**src/rtl/cmd_frame_parser_if.sv**
```systemverilog
// rtl/cmd_frame_parser_if.sv - RX byte stream and decoded command bus of the frame parser
interface cmd_frame_parser_if #(
    parameter int MAX_WORDS = 4
) ();
    logic [7:0]             rx_axis_tdata;
    logic                   rx_axis_tvalid;
    logic                   rx_axis_tlast;
    logic                   rx_axis_tready;
    logic                   cmd_valid;
    logic                   cmd_ready;
    logic                   cmd_chan;
    logic                   cmd_write;
    logic [31:0]            cmd_id;
    logic [31:0]            cmd_addr;
    logic [32*MAX_WORDS-1:0] cmd_data;
    logic [5:0]             cmd_nwords;
    logic [47:0]            cmd_src_mac;

    modport slave (
        input  rx_axis_tdata, rx_axis_tvalid, rx_axis_tlast, cmd_ready,
        output rx_axis_tready, cmd_valid, cmd_chan, cmd_write, cmd_id, cmd_addr,
               cmd_data, cmd_nwords, cmd_src_mac
    );

    modport master (
        output rx_axis_tdata, rx_axis_tvalid, rx_axis_tlast, cmd_ready,
        input  rx_axis_tready, cmd_valid, cmd_chan, cmd_write, cmd_id, cmd_addr,
               cmd_data, cmd_nwords, cmd_src_mac
    );
endinterface

```
**src/rtl/cmd_frame_parser.sv**
```systemverilog
// rtl/cmd_frame_parser.sv - Ethernet command-frame parser: MAC filter, tag/opcode decode, command handshake
module cmd_frame_parser #(
    parameter int          MAX_WORDS = 4,
    parameter logic [15:0] CHAN0_TAG = 16'h4343,
    parameter logic [15:0] CHAN1_TAG = 16'h4646,
    parameter logic [15:0] WR_TAG    = 16'h5757,
    parameter logic [15:0] RD_TAG    = 16'h5252
) (
    input  logic        gtx_clk_bufg,
    input  logic        gtx_resetn,
    input  logic [47:0] fpga_mac,
    input  logic        promisc,
    cmd_frame_parser_if.slave rx,
    output logic        frame_err,
    output logic [15:0] frames_ok,
    output logic [15:0] frames_dropped
);

    typedef enum logic [2:0] {ST_SYNC, ST_HDR, ST_DATA, ST_DROP, ST_HOLD} state_t;

    state_t                  state;
    logic [7:0]              offset;
    logic [39:0]             dst_sr;
    logic [7:0]              tag_hi;
    logic [23:0]             word_sr;
    logic [1:0]              byte_idx;
    logic                    tready_r;
    logic                    cmd_valid_r;
    logic                    chan_r;
    logic                    write_r;
    logic [31:0]             id_r;
    logic [31:0]             addr_r;
    logic [32*MAX_WORDS-1:0] data_r;
    logic [5:0]              nwords_r;
    logic [47:0]             src_r;

    logic        beat;
    logic [7:0]  b;
    logic [47:0] dst_full;
    logic [15:0] tag_full;
    logic [31:0] word_full;
    logic [7:0]  offset_inc;
    logic        dst_ok;
    logic        filter_fail;

    function automatic logic [15:0] sat_inc(input logic [15:0] v);
        return (v == 16'hFFFF) ? v : v + 16'd1;
    endfunction

    assign beat       = rx.rx_axis_tvalid & tready_r;
    assign b          = rx.rx_axis_tdata;
    assign dst_full   = {dst_sr, b};
    assign tag_full   = {tag_hi, b};
    assign word_full  = {b, word_sr};
    assign offset_inc = (offset == 8'hFF) ? offset : offset + 8'd1;
    assign dst_ok     = promisc || (dst_full == fpga_mac) || (dst_full == 48'hFFFF_FFFF_FFFF);
    assign filter_fail = ((offset == 8'd5)  && !dst_ok) ||
                         ((offset == 8'd17) && (tag_full != CHAN0_TAG) && (tag_full != CHAN1_TAG)) ||
                         ((offset == 8'd19) && (tag_full != WR_TAG) && (tag_full != RD_TAG));

    always_ff @(posedge gtx_clk_bufg or negedge gtx_resetn) begin
        if (!gtx_resetn) begin
            state          <= ST_SYNC;
            offset         <= '0;
            dst_sr         <= '0;
            tag_hi         <= '0;
            word_sr        <= '0;
            byte_idx       <= '0;
            tready_r       <= 1'b0;
            cmd_valid_r    <= 1'b0;
            chan_r         <= 1'b0;
            write_r        <= 1'b0;
            id_r           <= '0;
            addr_r         <= '0;
            data_r         <= '0;
            nwords_r       <= '0;
            src_r          <= '0;
            frame_err      <= 1'b0;
            frames_ok      <= '0;
            frames_dropped <= '0;
        end else begin
            frame_err <= 1'b0;
            case (state)
                // Whatever was in flight when reset hit is swallowed here.
                ST_SYNC: begin
                    tready_r <= 1'b1;
                    offset   <= '0;
                    if (!rx.rx_axis_tvalid || (beat && rx.rx_axis_tlast))
                        state <= ST_HDR;
                end
                ST_HDR: if (beat) begin
                    offset <= offset_inc;
                    if (offset == 8'd0) begin
                        data_r   <= '0;
                        nwords_r <= '0;
                        byte_idx <= '0;
                    end
                    if (offset < 8'd6)
                        dst_sr <= dst_full[39:0];
                    else if (offset < 8'd12)
                        src_r <= {src_r[39:0], b};
                    else if ((offset == 8'd16) || (offset == 8'd18))
                        tag_hi <= b;
                    else if (offset == 8'd17)
                        chan_r <= (tag_full == CHAN1_TAG);
                    else if (offset == 8'd19)
                        write_r <= (tag_full == WR_TAG);
                    else if ((offset >= 8'd20) && (offset < 8'd24))
                        id_r <= {b, id_r[31:8]};
                    else if (offset >= 8'd24)
                        addr_r <= {b, addr_r[31:8]};
                    // tlast wins over a filter failure on the same beat: one drop only.
                    if (rx.rx_axis_tlast) begin
                        offset <= '0;
                        if (offset == 8'd27) begin
                            state       <= ST_HOLD;
                            tready_r    <= 1'b0;
                            cmd_valid_r <= 1'b1;
                            frames_ok   <= sat_inc(frames_ok);
                        end else begin
                            frame_err      <= 1'b1;
                            frames_dropped <= sat_inc(frames_dropped);
                        end
                    end else if (filter_fail) begin
                        state <= ST_DROP;
                    end else if (offset == 8'd27) begin
                        state <= ST_DATA;
                    end
                end
                ST_DATA: if (beat) begin
                    offset   <= offset_inc;
                    byte_idx <= byte_idx + 2'd1;
                    word_sr  <= word_full[31:8];
                    if ((byte_idx == 2'd3) && (nwords_r < 6'(MAX_WORDS))) begin
                        for (int k = 0; k < MAX_WORDS; k++)
                            if (nwords_r == 6'(k))
                                data_r[32*k +: 32] <= word_full;
                        nwords_r <= nwords_r + 6'd1;
                    end
                    if (rx.rx_axis_tlast) begin
                        offset      <= '0;
                        state       <= ST_HOLD;
                        tready_r    <= 1'b0;
                        cmd_valid_r <= 1'b1;
                        frames_ok   <= sat_inc(frames_ok);
                    end
                end
                ST_DROP: if (beat) begin
                    offset <= offset_inc;
                    if (rx.rx_axis_tlast) begin
                        offset         <= '0;
                        state          <= ST_HDR;
                        frame_err      <= 1'b1;
                        frames_dropped <= sat_inc(frames_dropped);
                    end
                end
                ST_HOLD: if (rx.cmd_ready) begin
                    cmd_valid_r <= 1'b0;
                    tready_r    <= 1'b1;
                    state       <= ST_HDR;
                end
                default: state <= ST_SYNC;
            endcase
        end
    end

    assign rx.rx_axis_tready = tready_r;
    assign rx.cmd_valid      = cmd_valid_r;
    assign rx.cmd_chan       = chan_r;
    assign rx.cmd_write      = write_r;
    assign rx.cmd_id         = id_r;
    assign rx.cmd_addr       = addr_r;
    assign rx.cmd_data       = data_r;
    assign rx.cmd_nwords     = nwords_r;
    assign rx.cmd_src_mac    = src_r;

endmodule

```
**src/flat_wrapper.sv**
```systemverilog
// flat-port wrapper written by rule: the top's interface ports become plain ports
module cmd_frame_parser_flat 
#(
    parameter int          MAX_WORDS = 4,
    parameter logic [15:0] CHAN0_TAG = 16'h4343,
    parameter logic [15:0] CHAN1_TAG = 16'h4646,
    parameter logic [15:0] WR_TAG    = 16'h5757,
    parameter logic [15:0] RD_TAG    = 16'h5252
)
  (gtx_clk_bufg, gtx_resetn, fpga_mac, promisc, frame_err, frames_ok, frames_dropped, rx_rx_axis_tdata, rx_rx_axis_tvalid, rx_rx_axis_tlast, rx_cmd_ready, rx_rx_axis_tready, rx_cmd_valid, rx_cmd_chan, rx_cmd_write, rx_cmd_id, rx_cmd_addr, rx_cmd_data, rx_cmd_nwords, rx_cmd_src_mac);
  cmd_frame_parser_if #(.MAX_WORDS(MAX_WORDS)) rx_i ();
  input  logic gtx_clk_bufg;
  input  logic gtx_resetn;
  input  logic [47:0] fpga_mac;
  input  logic promisc;
  output logic frame_err;
  output logic [15:0] frames_ok;
  output logic [15:0] frames_dropped;
  input wire logic [$bits(rx_i.rx_axis_tdata)-1:0] rx_rx_axis_tdata;
  input wire logic [$bits(rx_i.rx_axis_tvalid)-1:0] rx_rx_axis_tvalid;
  input wire logic [$bits(rx_i.rx_axis_tlast)-1:0] rx_rx_axis_tlast;
  input wire logic [$bits(rx_i.cmd_ready)-1:0] rx_cmd_ready;
  output wire logic [$bits(rx_i.rx_axis_tready)-1:0] rx_rx_axis_tready;
  output wire logic [$bits(rx_i.cmd_valid)-1:0] rx_cmd_valid;
  output wire logic [$bits(rx_i.cmd_chan)-1:0] rx_cmd_chan;
  output wire logic [$bits(rx_i.cmd_write)-1:0] rx_cmd_write;
  output wire logic [$bits(rx_i.cmd_id)-1:0] rx_cmd_id;
  output wire logic [$bits(rx_i.cmd_addr)-1:0] rx_cmd_addr;
  output wire logic [$bits(rx_i.cmd_data)-1:0] rx_cmd_data;
  output wire logic [$bits(rx_i.cmd_nwords)-1:0] rx_cmd_nwords;
  output wire logic [$bits(rx_i.cmd_src_mac)-1:0] rx_cmd_src_mac;
  assign rx_i.rx_axis_tdata = rx_rx_axis_tdata;
  assign rx_i.rx_axis_tvalid = rx_rx_axis_tvalid;
  assign rx_i.rx_axis_tlast = rx_rx_axis_tlast;
  assign rx_i.cmd_ready = rx_cmd_ready;
  assign rx_rx_axis_tready = rx_i.rx_axis_tready;
  assign rx_cmd_valid = rx_i.cmd_valid;
  assign rx_cmd_chan = rx_i.cmd_chan;
  assign rx_cmd_write = rx_i.cmd_write;
  assign rx_cmd_id = rx_i.cmd_id;
  assign rx_cmd_addr = rx_i.cmd_addr;
  assign rx_cmd_data = rx_i.cmd_data;
  assign rx_cmd_nwords = rx_i.cmd_nwords;
  assign rx_cmd_src_mac = rx_i.cmd_src_mac;
  cmd_frame_parser #(.MAX_WORDS(MAX_WORDS), .CHAN0_TAG(CHAN0_TAG), .CHAN1_TAG(CHAN1_TAG), .WR_TAG(WR_TAG), .RD_TAG(RD_TAG)) u_core (.gtx_clk_bufg(gtx_clk_bufg), .gtx_resetn(gtx_resetn), .fpga_mac(fpga_mac), .promisc(promisc), .rx(rx_i), .frame_err(frame_err), .frames_ok(frames_ok), .frames_dropped(frames_dropped));
endmodule
```
**config.mk**
```make
export PLATFORM = asap7
export DESIGN_NAME = cmd_frame_parser_flat
export DESIGN_NICKNAME = d
export VERILOG_FILES = /design/src/rtl/cmd_frame_parser_if.sv /design/src/rtl/cmd_frame_parser.sv /design/src/flat_wrapper.sv
export SDC_FILE = /design/constraint.sdc
export NUM_CORES = 1
export LEC_CHECK = 0
export BUFFER_PORTS_ARGS = -buffer_cell BUFx3_ASAP7_75t_R
export CORE_MARGIN = 2
export CORE_UTILIZATION = 32
export CORNER = BC
export DETAILED_ROUTE_END_ITERATION = 7
export PLACE_DENSITY = 0.61
export SLEW_MARGIN = 10
export SYNTH_ARGS = -nofsm -noshare
export SYNTH_HDL_FRONTEND = slang
export SYNTH_SLANG_ARGS = --single-unit
```
**constraint.sdc**
```tcl
# times in ps, capacitances in fF
create_clock -name gtx_clk_bufg -period 810 [get_ports gtx_clk_bufg]
set_input_delay 81 -clock gtx_clk_bufg [delete_from_list [all_inputs] [get_ports gtx_clk_bufg]]
set_output_delay 81 -clock gtx_clk_bufg [all_outputs]
set_load 0.5 [all_outputs]
```
---- Word level (Yosys, flattened, before mapping) ----
Cells that the tools add are included.
operators by class
  mux-type cells .......................... 68
  shift operators ......................... 0
  bitwise gates (word level) .............. 7
  add/subtract/negate cells ............... 5
  reductions and logical operators ........ 45
  equality and inequality tests ........... 45
  multiply operators ...................... 0
  divide/modulo/power cells ............... 0
  order comparisons ....................... 6
operators by type and width
  cell                                                     count
  two-way mux 128 bit                                      4
  one-hot mux 128 bit (2 select lines)                     1
  two-way mux 16 bit                                       12
  two-way mux 32 bit                                       4
  inequality test 16 x 15 -> 1 bit, second input constant  4
  one-hot mux 16 bit (2 select lines)                      2
  equality test 48 bit                                     1
  equality test 48 bit, second input constant              1
  AND reduction 6 bit                                      7
  equality test 8 x 5 -> 1 bit, second input constant      5
  two-way mux 3 bit                                        11
  adder 16 x 1 -> 16 bit, second input constant            2
  equality test 16 x 15 -> 1 bit, second input constant    2
  equality test 16 bit, second input constant              2
  two-way mux 6 bit                                        4
  two-way mux 8 bit                                        3
  inequality test 2 x 1 -> 1 bit, second input constant    12
  AND reduction 7 bit                                      3
  AND reduction 9 bit                                      2
  two-way mux 1 bit                                        17
  >= comparator 8 x 5 -> 1 bit, second input constant      2
  one-hot mux 8 bit (2 select lines)                       1
  one-hot mux 3 bit (5 select lines)                       1
  equality test 6 x 2 -> 1 bit, second input constant      2
  other kinds (41)                                         71
word-level totals
  output and inout bits ................... 283
  RAM bits ................................ 0
  bits in latches ......................... 0
  register bits after elaboration ......... 368
  word-level logic and storage cells ...... 197
  bits in read-only memories .............. 0
  input bits .............................. 62
  memories kept ........................... 0

---- Longest topological paths before layout ----
Gate-level depths: netlist (run 1).
  word-level depth ........................ 11
  depth in mapped cells ................... 12
  gate-level depth less buffers ........... 8

---- Worst setup path before layout (run 1) ----
No wires, ideal clock.
  path kind ............................... input-to-reg
  start ................................... input port rx_rx_axis_tdata[5]
  end ..................................... register u_core.state[0]
  stages .................................. 9
  buffers on the path ..................... 1
  setup slack ............................. 514.4 ps
  data arrival time ....................... 280.9 ps
  library setup time ...................... 14.7 ps
  cells stage by stage .................... BUFx2 > XOR2x2 > OR4x1 > OR5x1 > OR4x1 > OA211x2 > NOR3x1 > OR4x1 > OA21x2
on the way
  word-level cells in the longest chain between the ends .. 11
RTL lines
  what                                line                     RTL
  start, declared                     flat_wrapper.sv:19       input wire logic [$bits(rx_i.rx_axis_tdata)-1:0] rx_rx_axis_tdata;
  equality test 48 bit                cmd_frame_parser.sv:56   assign dst_ok = promisc || (dst_full == fpga_mac) || (dst_full == 48'hFFFF_FFFF_FFFF);
  logical OR 1 bit (2 in series)      cmd_frame_parser.sv:56
  logical NOT 1 bit                   cmd_frame_parser.sv:57   assign filter_fail = ((offset == 8'd5) && !dst_ok) ||
  logical AND 1 bit                   cmd_frame_parser.sv:57
  logical OR 1 bit                    cmd_frame_parser.sv:57
  logical OR 1 bit *                  cmd_frame_parser.sv:58   ((offset == 8'd17) && (tag_full != CHAN0_TAG) && (tag_full != CHAN1_TAG)) ||
  two-way mux 3 bit                   cmd_frame_parser.sv:124  end else if (filter_fail) begin
  two-way mux 3 bit                   cmd_frame_parser.sv:113  if (rx.rx_axis_tlast) begin
  two-way mux 3 bit                   cmd_frame_parser.sv:91   ST_HDR: if (beat) begin
  one-hot mux 3 bit (5 select lines)  cmd_frame_parser.sv:83   case (state)
  end signal, assigned                cmd_frame_parser.sv:116  state <= ST_HOLD;
  end signal, assigned                cmd_frame_parser.sv:125  state <= ST_DROP;
  end signal, assigned                cmd_frame_parser.sv:127  state <= ST_DATA;
  end, declared                       cmd_frame_parser.sv:21   state_t state;
Mark *: on every way between the ends. The rest lies on a longest branch, timed or not. The select of a mux whose other input is x is not followed.
A chain may end at the register's enable or synchronous reset.

---- Worst setup path in the final report (run 1) ----
  start ................................... register u_core.state[1]
  end ..................................... register u_core.data_r[88] (netlist: u_core.rx.cmd_data[88])
on the way
  word-level cells in the longest chain between the ends .. 3
RTL lines
  what                                                                                          line                     RTL
  start signal, assigned                                                                        cmd_frame_parser.sv:63   state <= ST_SYNC;
  start signal, assigned                                                                        cmd_frame_parser.sv:89   state <= ST_HDR;
  start signal, assigned                                                                        cmd_frame_parser.sv:116
  equality test 3 x 2 -> 1 bit / equality test 3 x 1 -> 1 bit (equally long branches)           cmd_frame_parser.sv:83
  inequality test 2 x 1 -> 1 bit (no source line) / nonzero test 2 bit (equally long branches)  --
  AND reduction 6 bit (no source line)                                                          --
  end signal, assigned by index                                                                 cmd_frame_parser.sv:137  data_r[32*k +: 32] <= word_full;
  end, declared                                                                                 cmd_frame_parser.sv:33   logic [32*MAX_WORDS-1:0] data_r;
Parallel ways exist; a longest one is shown, timed or not.

==> flow_summary_export.csv, run 1 <==
group,metric,value,unit
grt,grt_pass1_wl,9590,um
critical_path,critical_path.max_stage_delay,98,ps
critical_path,rr_worst_depth,9,
floorplan,rows,103,
floorplan,fp.coreArea,782,um2
critical_path,crit_top_cell,"AO21x1",
clocking,cts_setup_buffers,0,
layout,antennaDiodeCount,0,
place,place.gp.congestion,0.555,
clocking,clockBufferDepth,3,
clocking,cts_tree,"done",
critical_path,critical_path.max_fanout,64,
critical_path,reg2reg_slack,354,ps
critical_path,r2r-start,"u_core.state[1]",
synth,synth_flop_cell,"DFFASRHQNx1",
floorplan,start_util,32.6,%
detailed_routing,drt_iter0_drc,414,
clocking,ctsHoldBuffers,0,
grt,grt_usage,7.22,%
detailed_routing,ant_nets,0,
clocking,htree_num_levels,1,
sta,finalCritPeriodShare,56.3,%
clocking,clkSinkCount,368,
sta,finalHoldViolCount,0,
flow_run,maxCapViolCount,0,
detailed_routing,vias,17500,
critical_path,worstPathCellList,"INVx2 > AND3x1 > AO33x2 > OAI21x1 > AO21x1 > AOI21x1 > BUFx3 > NOR2x1 > AO21x1",
power_and_ir_drop,p_per_area,8790,mW/mm2
floorplan,die_width,32.2,um
critical_path,arrival,520,ps
floorplan,die_h,32.2,um
clocking,clk_pin_slew,18,ps
floorplan,ios,345,
sta,drv_slew,49,
place,place_area,303,um2
sta,slew_headroom,-8.66,%
layout,final_nets,2446,
critical_path,crit_family,"simple AND/OR/NAND/NOR gates",
synth,yosysWarnings,1,
critical_path,end_kind,"register",
clocking,cts_buffers,21,
grt,grt_max_degree,105,
critical_path,critPathSlowestCell,"AND3x1",
sta,final.setup.tns,0,ps
grt,overflow,0,
grt,m4_usage,3.42,%
synth,ys_seq_elements,368,
clocking,clk_latency,73,ps
sta,skew,8.83,ps
grt,busiest_layer,"M2",
synth,syn-cell-area,255,um2
grt,use_m3,13.6,%
synth,synth-async-reset-ratio,100,%
worst_hold_path,hold_class,"in2async",
detailed_routing,drt_wl_total,6450,um
grt,use_m2,17.2,%
critical_path,path_class,"reg2reg",
detailed_routing,routedWlPerCell,2.43,um
layout,drive_above_1_share,25.6,%
clocking,cts_resized,0,
synth,yosysSeqAreaShare,54.7,%
floorplan,dieArea,0.00104,mm2
place,dpl.hpwl,4780,um
status,violations,"max-slew violations",
status,status,"finished with violations",
detailed_routing,via_per_inst,6.60,
sta,rsz0062_at_grt,"no",
grt,first_global_vias,15500,
sta,fin_hold_ws,19.9,ps
critical_path,crit_required,874,ps
synth,synth.distinct_cells,34,
sta,finalSetupViolCount,0,
clocking,cts_root_buf,"BUFx8",
critical_path,crit_buf_inv,2,
critical_path,start_kind,"register",
synth,synth_cells,1731,
sta,tightest_slew,348,ps
layout,syn_to_final_growth,22.1,%
layout,final_cell_area,311,um2
critical_path,r2r-end,"u_core.rx.cmd_data[88]",
power_and_ir_drop,peakVddDrop,0.00520,V
detailed_routing,drcViolationCount,0,
detailed_routing,drt_first_pass_iters,4,
sta,period_minus_slack,456,ps
synth,avgSynthCellArea,0.147,um2
sta,max_freq,2190,MHz
power_and_ir_drop,p_leak,164,nW
place,io_buffer_count,344,
==> how the worst max path moves through the flow <==
stage	from	to	slack (ps)	cells after the start
floorplan	rx_rx_axis_tdata[5]	u_core.state[0]	514	9
global placement	u_core.state[1]	u_core.rx.cmd_data[2]	357	9
detailed placement	u_core.state[1]	u_core.rx.cmd_data[4]	380	9
CTS	u_core.state[1]	u_core.rx.cmd_data[4]	373	9
global route	u_core.state[1]	u_core.rx.cmd_data[58]	348	9
finish	u_core.state[1]	u_core.rx.cmd_data[88]	354	9
==> logic make-up (layout without fill, tap and decap cells) <==
logic type | after synthesis | after routing | share of synthesized area [%]
adder cells (fa/ha/maj) | 1 | 1 | 0.0515
flip-flops | 368 | 368 | 54.7
buffers and inverters | 404 | 703 | 8.09
other | 1 | 368 | 0.0172
XOR/XNOR | 66 | 66 | 4.16
AND/OR/NAND/NOR | 508 | 508 | 18.1
AO/OA/AOI/OAI | 383 | 383 | 14.9
==> registers in the layout (all words and copies together), names as in the netlist, 8 cells and up <==
| name | flops |
|---|---|
| u_core.dst_sr | 40 |
| u_core.frames_dropped | 16 |
| u_core.frames_ok | 16 |
| u_core.offset | 8 |
| u_core.rx.cmd_addr | 32 |
| u_core.rx.cmd_data | 128 |
| u_core.rx.cmd_id | 32 |
| u_core.rx.cmd_src_mac | 48 |
| u_core.tag_hi | 8 |
| u_core.word_sr | 24 |
==> per-stage QoR <==
step	setup slack (ps)	cells	util [%]	total power, mW
floorplan	514	2098	-	1.89
global placement	357	2617	38.7	2.23
detailed placement	380	2619	38.7	2.25
CTS	373	2655	39.8	2.76
global route	348	2655	39.8	2.84
finish	354	2655	39.8	2.74
==> layout make-up <==
type                            count  area [um2]
Clock buffer                       28        7.33
Clock inverter                      8       0.919
Fill cell                        3772         471
Inverter                          311        13.6
Multi-Input combinational cell    958        94.7
Sequential cell                   368         140
Tap cell                          258        7.52
Tie cell                          368        16.1
Timing Repair Buffer              356        31.5
==> synth_stat cells, types with 2 or more instances <==
cell,number,area share [%]
XNOR2x1,2,0.14
AOI21x1,60,2.7
AND5x1,4,0.18
DFFASRHQNx1,368,55
AND4x1,13,0.52
OR5x1,13,0.59
OR2x2,11,0.38
OR3x1,24,0.82
BUFx3,4,0.14
AO221x1,4,0.23
XOR2x2,8,0.50
INVx1,310,5.3
OAI21x1,18,0.82
AND2x2,42,1.4
XNOR2x2,56,3.5
BUFx4f,2,0.092
AO21x1,193,6.6
NOR3x1,3,0.19
BUFx2,86,2.5
OA211x2,2,0.092
NAND3x1,3,0.19
OR4x1,32,1.3
OA21x2,97,3.9
NAND2x1,105,3.6
NOR2x1,201,6.9
AO32x1,6,0.27
AND3x1,57,2.0
==> where the power goes <==
part | switching [mW] | total (mW) | internal, mW
Clock | 0.249 | 0.508 | 0.259
Combinational | 0.581 | 1.15 | 0.567
Sequential | 0.214 | 1.08 | 0.866
==> cells in the final DEF, fill, tap and decap left out, drive strengths merged, types with 18 or more instances in the layout <==
cell type	count
OR3	24
INV	318
AOI21	60
OAI21	18
NAND2	105
AO21	193
AND2	42
TIEHI	368
BUF	384
OA21	97
XNOR2	58
DFFASRHQN	368
AND3	57
NOR2	201
OR4	32
==> layer usage <==
layer | up-vias | wire, um
M1 | 6374 | -
M2 | 9831 | 2480
M3 | 1119 | 2920
M4 | 192 | 847
M5 | 0 | 192
M6 | 0 | 0
M7 | - | 0
(Power assumes the default switching activity.)
==> run 2: changes to the inputs <==
ABC_AREA = 1   (was default)
clock period = 420 ps   (was 810 ps; I/O delays follow)
==> flow_summary_export.csv, run 2 <==
group,metric,value,unit
detailed_routing,ant_nets,0,
detailed_routing,m3_wirelength,3070,um
detailed_routing,vias,18400,
sta,fin_ws,66.5,ps
clocking,cts_tree,"done",
sta,finalSetupViolCount,0,
synth,synth_cells,1945,
grt,grt_pass1_wl,9950,um
power_and_ir_drop,power.internal,3.78,mW
floorplan,rows,107,
sta,finalHoldViolCount,0,
sta,rsz0062_at_grt,"no",
floorplan,die_width,33.2,um
synth,yosys.area.top_type_share,51.3,%
power_and_ir_drop,pwr-share-seq,37.2,%
place,io_buffer_count,344,
layout,syn_to_final_growth,21.3,%
power_and_ir_drop,p_leak,180,nW
clocking,clkSinkCount,368,
power_and_ir_drop,power_switching,2.27,mW
layout,final_nets,2685,
critical_path,cp-startpoint,"u_core.state[0]",
synth,synth_area_leader_cell,"DFFASRHQNx1",
layout,antennaDiodeCount,0,
synth,synth-async-reset-ratio,100,%
floorplan,dieArea,0.00110,mm2
layout,drive_above_1_share,26.0,%
power_and_ir_drop,peakVddDrop,0.00477,V
detailed_routing,wirelength_m2,2560,um
floorplan,start_util,32.4,%
synth,yosysWarnings,1,
sta,final.setup.tns,0,ps
detailed_routing,dr.max_layer_used,"M5",
grt,grt_usage,7.05,%
critical_path,end_kind,"register",
synth,yosysSeqAreaShare,51.3,%
grt,first_global_vias,16700,
status,status,"completed",
layout,final_common_cell,"NOR2x1",
clocking,clk_pin_slew,13,ps
critical_path,r2r-start,"u_core.state[0]",
place,dp_slack,77.8,ps
power_and_ir_drop,p_clk_share,17.0,%
sta,period_minus_slack,353,ps
power_and_ir_drop,power_frac_comb,45.8,%
sta,drv_slew,0,
synth,synth_top_cells_by_count,"NOR2x1, INVx1, DFFASRHQNx1, AO21x1, NAND2x1",
critical_path,path_class,"reg2reg",
critical_path,critical_path.max_fanout,31,
clocking,clk_latency,73,ps
synth,avgSynthCellArea,0.140,um2
place,place.gp.congestion,0.564,
detailed_routing,drcViolationCount,0,
sta,finalCritPeriodShare,84.2,%
sta,skew,7.61,ps
synth,synth.distinct_cells,33,
clocking,cts_buffers,22,
floorplan,ios,345,
layout,final_cell_mix,"NOR2x1, INVx1, DFFASRHQNx1, TIEHIx1, BUFx3",
flow_run,maxCapViolCount,0,
worst_hold_path,hold_class,"in2reg",
detailed_routing,drt_iter0_drc,519,
synth,synthTopCellsByArea,"DFFASRHQNx1, NOR2x1, INVx1",
grt,overflow,0,
place,dpl.hpwl,5060,um
layout,largest_reg_flops,128,
critical_path,arrival,407,ps
synth,yosys.cell_count.top_type,"NOR2x1",
floorplan,fp.coreArea,841,um2
sta,max_freq,2830,MHz
floorplan,die_h,33.2,um
critical_path,crit_required,474,ps
clocking,cts_root_buf,"BUFx8",
detailed_routing,drt_first_pass_iters,5,
detailed_routing,via_per_inst,6.31,
synth,ys_seq_elements,368,
power_and_ir_drop,swShare,37.5,%
critical_path,start_kind,"register",
synth,synth_flop_cell,"DFFASRHQNx1",
sta,tightest_slew,196,ps
clocking,htree_num_levels,1,
detailed_routing,routedWlPerCell,2.30,um
detailed_routing,wl_m4,730,um
grt,grt_max_degree,79,
worst_hold_path,min_from,"rx_rx_axis_tlast",
power_and_ir_drop,p_total,6.06,mW
detailed_routing,drt_wl_total,6680,um
clocking,clockBufferDepth,3,
power_and_ir_drop,p_per_area,18400,mW/mm2
synth,syn-cell-area,272,um2
sta,slew_headroom,38.8,%
==> run 2: changes by cell type in the layout (fill, tap and decap cells not counted), moves of 27 or more <==
| cell | before | now |
|---|---|---|
| AO21x2 | 0 | 112 |
| OR4x1 | 32 | 5 |
| NOR2x1 | 201 | 395 |
| XOR2x2 | 8 | 59 |
| OA21x2 | 97 | 38 |
| INVx1 | 310 | 389 |
| AOI21x1 | 60 | 24 |
| XNOR2x2 | 56 | 9 |
==> run 2: kinds of logic (layout without fill, tap and decap cells) <==
family                    Yosys count  in the layout  synth area share [%]
AOI/OAI and AO/OA                 393            393                  14.0
DFF                               368            368                  51.3
xor gates and xnor gates           68             68                  4.01
buffers and inverters             488            815                  9.75
other                               1            368                0.0161
and+or+nand+nor                   627            627                  21.0
==> run 2: power groups by stage <==
| stage | combinational, mW | clock [mW] | sequential [mW] |
|---|---|---|---|
| after floorplan | 2.13 | 0 | 2.23 |
| after global placement | 2.77 | 0 | 2.28 |
| after detailed placement | 2.79 | 0 | 2.28 |
| after CTS | 2.81 | 1.05 | 2.26 |
| after global routing | 2.93 | 1.09 | 2.28 |
| final | 2.78 | 1.03 | 2.25 |
==> run 2: metrics by stage <==
stage / hold slack [ps] / area, um2 / util, % / instances
global placement: 37.3 / 319 / 38.0 / 2853
floorplan: 25.1 / 288 / - / 2312
detailed placement: 37.7 / 320 / 38.0 / 2854
finish: 5.39 / 330 / 39.2 / 2907
global route: 2.44 / 330 / 39.2 / 2907
CTS: 0.334 / 330 / 39.2 / 2907
==> run 2: final timing paths <==
check / depth (start not counted) / end / slack, ps
setup / recovery: 9 / u_core.rx.cmd_data[5] / 67
hold / removal: 4 / u_core.state[0] / 5
setup reg to reg: 9 / u_core.rx.cmd_data[5] / 67
hold reg to reg: 1 / u_core.frames_dropped[15] / 38
max in group asynchronous: 5 / u_core.word_sr[21] / 305
min in group asynchronous: 4 / u_core.rx.cmd_src_mac[3] / 13
==> run 2: final cells by class <==
type / count / area (um2)
well taps: 268 / 7.81
tie cells: 368 / 16.1
fillers: 4123 / 511
multi-input cells: 1088 / 106
clock buffers: 28 / 7.61
inverters: 396 / 17.5
repair buffers: 379 / 33.7
clock inverters: 12 / 1.71
flip-flops and latches: 368 / 140
==> run 2: what timing repair did <==
item                                   4_1_cts  5_1_grt
setup buffers                                0        0
endpoints found under the hold margin       86        0
hold buffers                                13        0
resized for setup                            0        0
==> run 2: metal layers <==
metal	GRT usage [%]	vias to the layer above
M7	0	-
M5	1.99	0
M6	0	0
M3	13.6	1024
M4	2.93	216
M2	16.1	10300
M1	-	6839
==> run 2: critical path: stages, from the launching register on <==
cell	delay, ps
DFFASRHQNx1	45
BUFx3	32
AND3x4	36
INVx3	20
AO21x1	23
AND3x1	43
NAND2x2	50
BUFx6f	36
NOR2x1	11
AO21x2	13
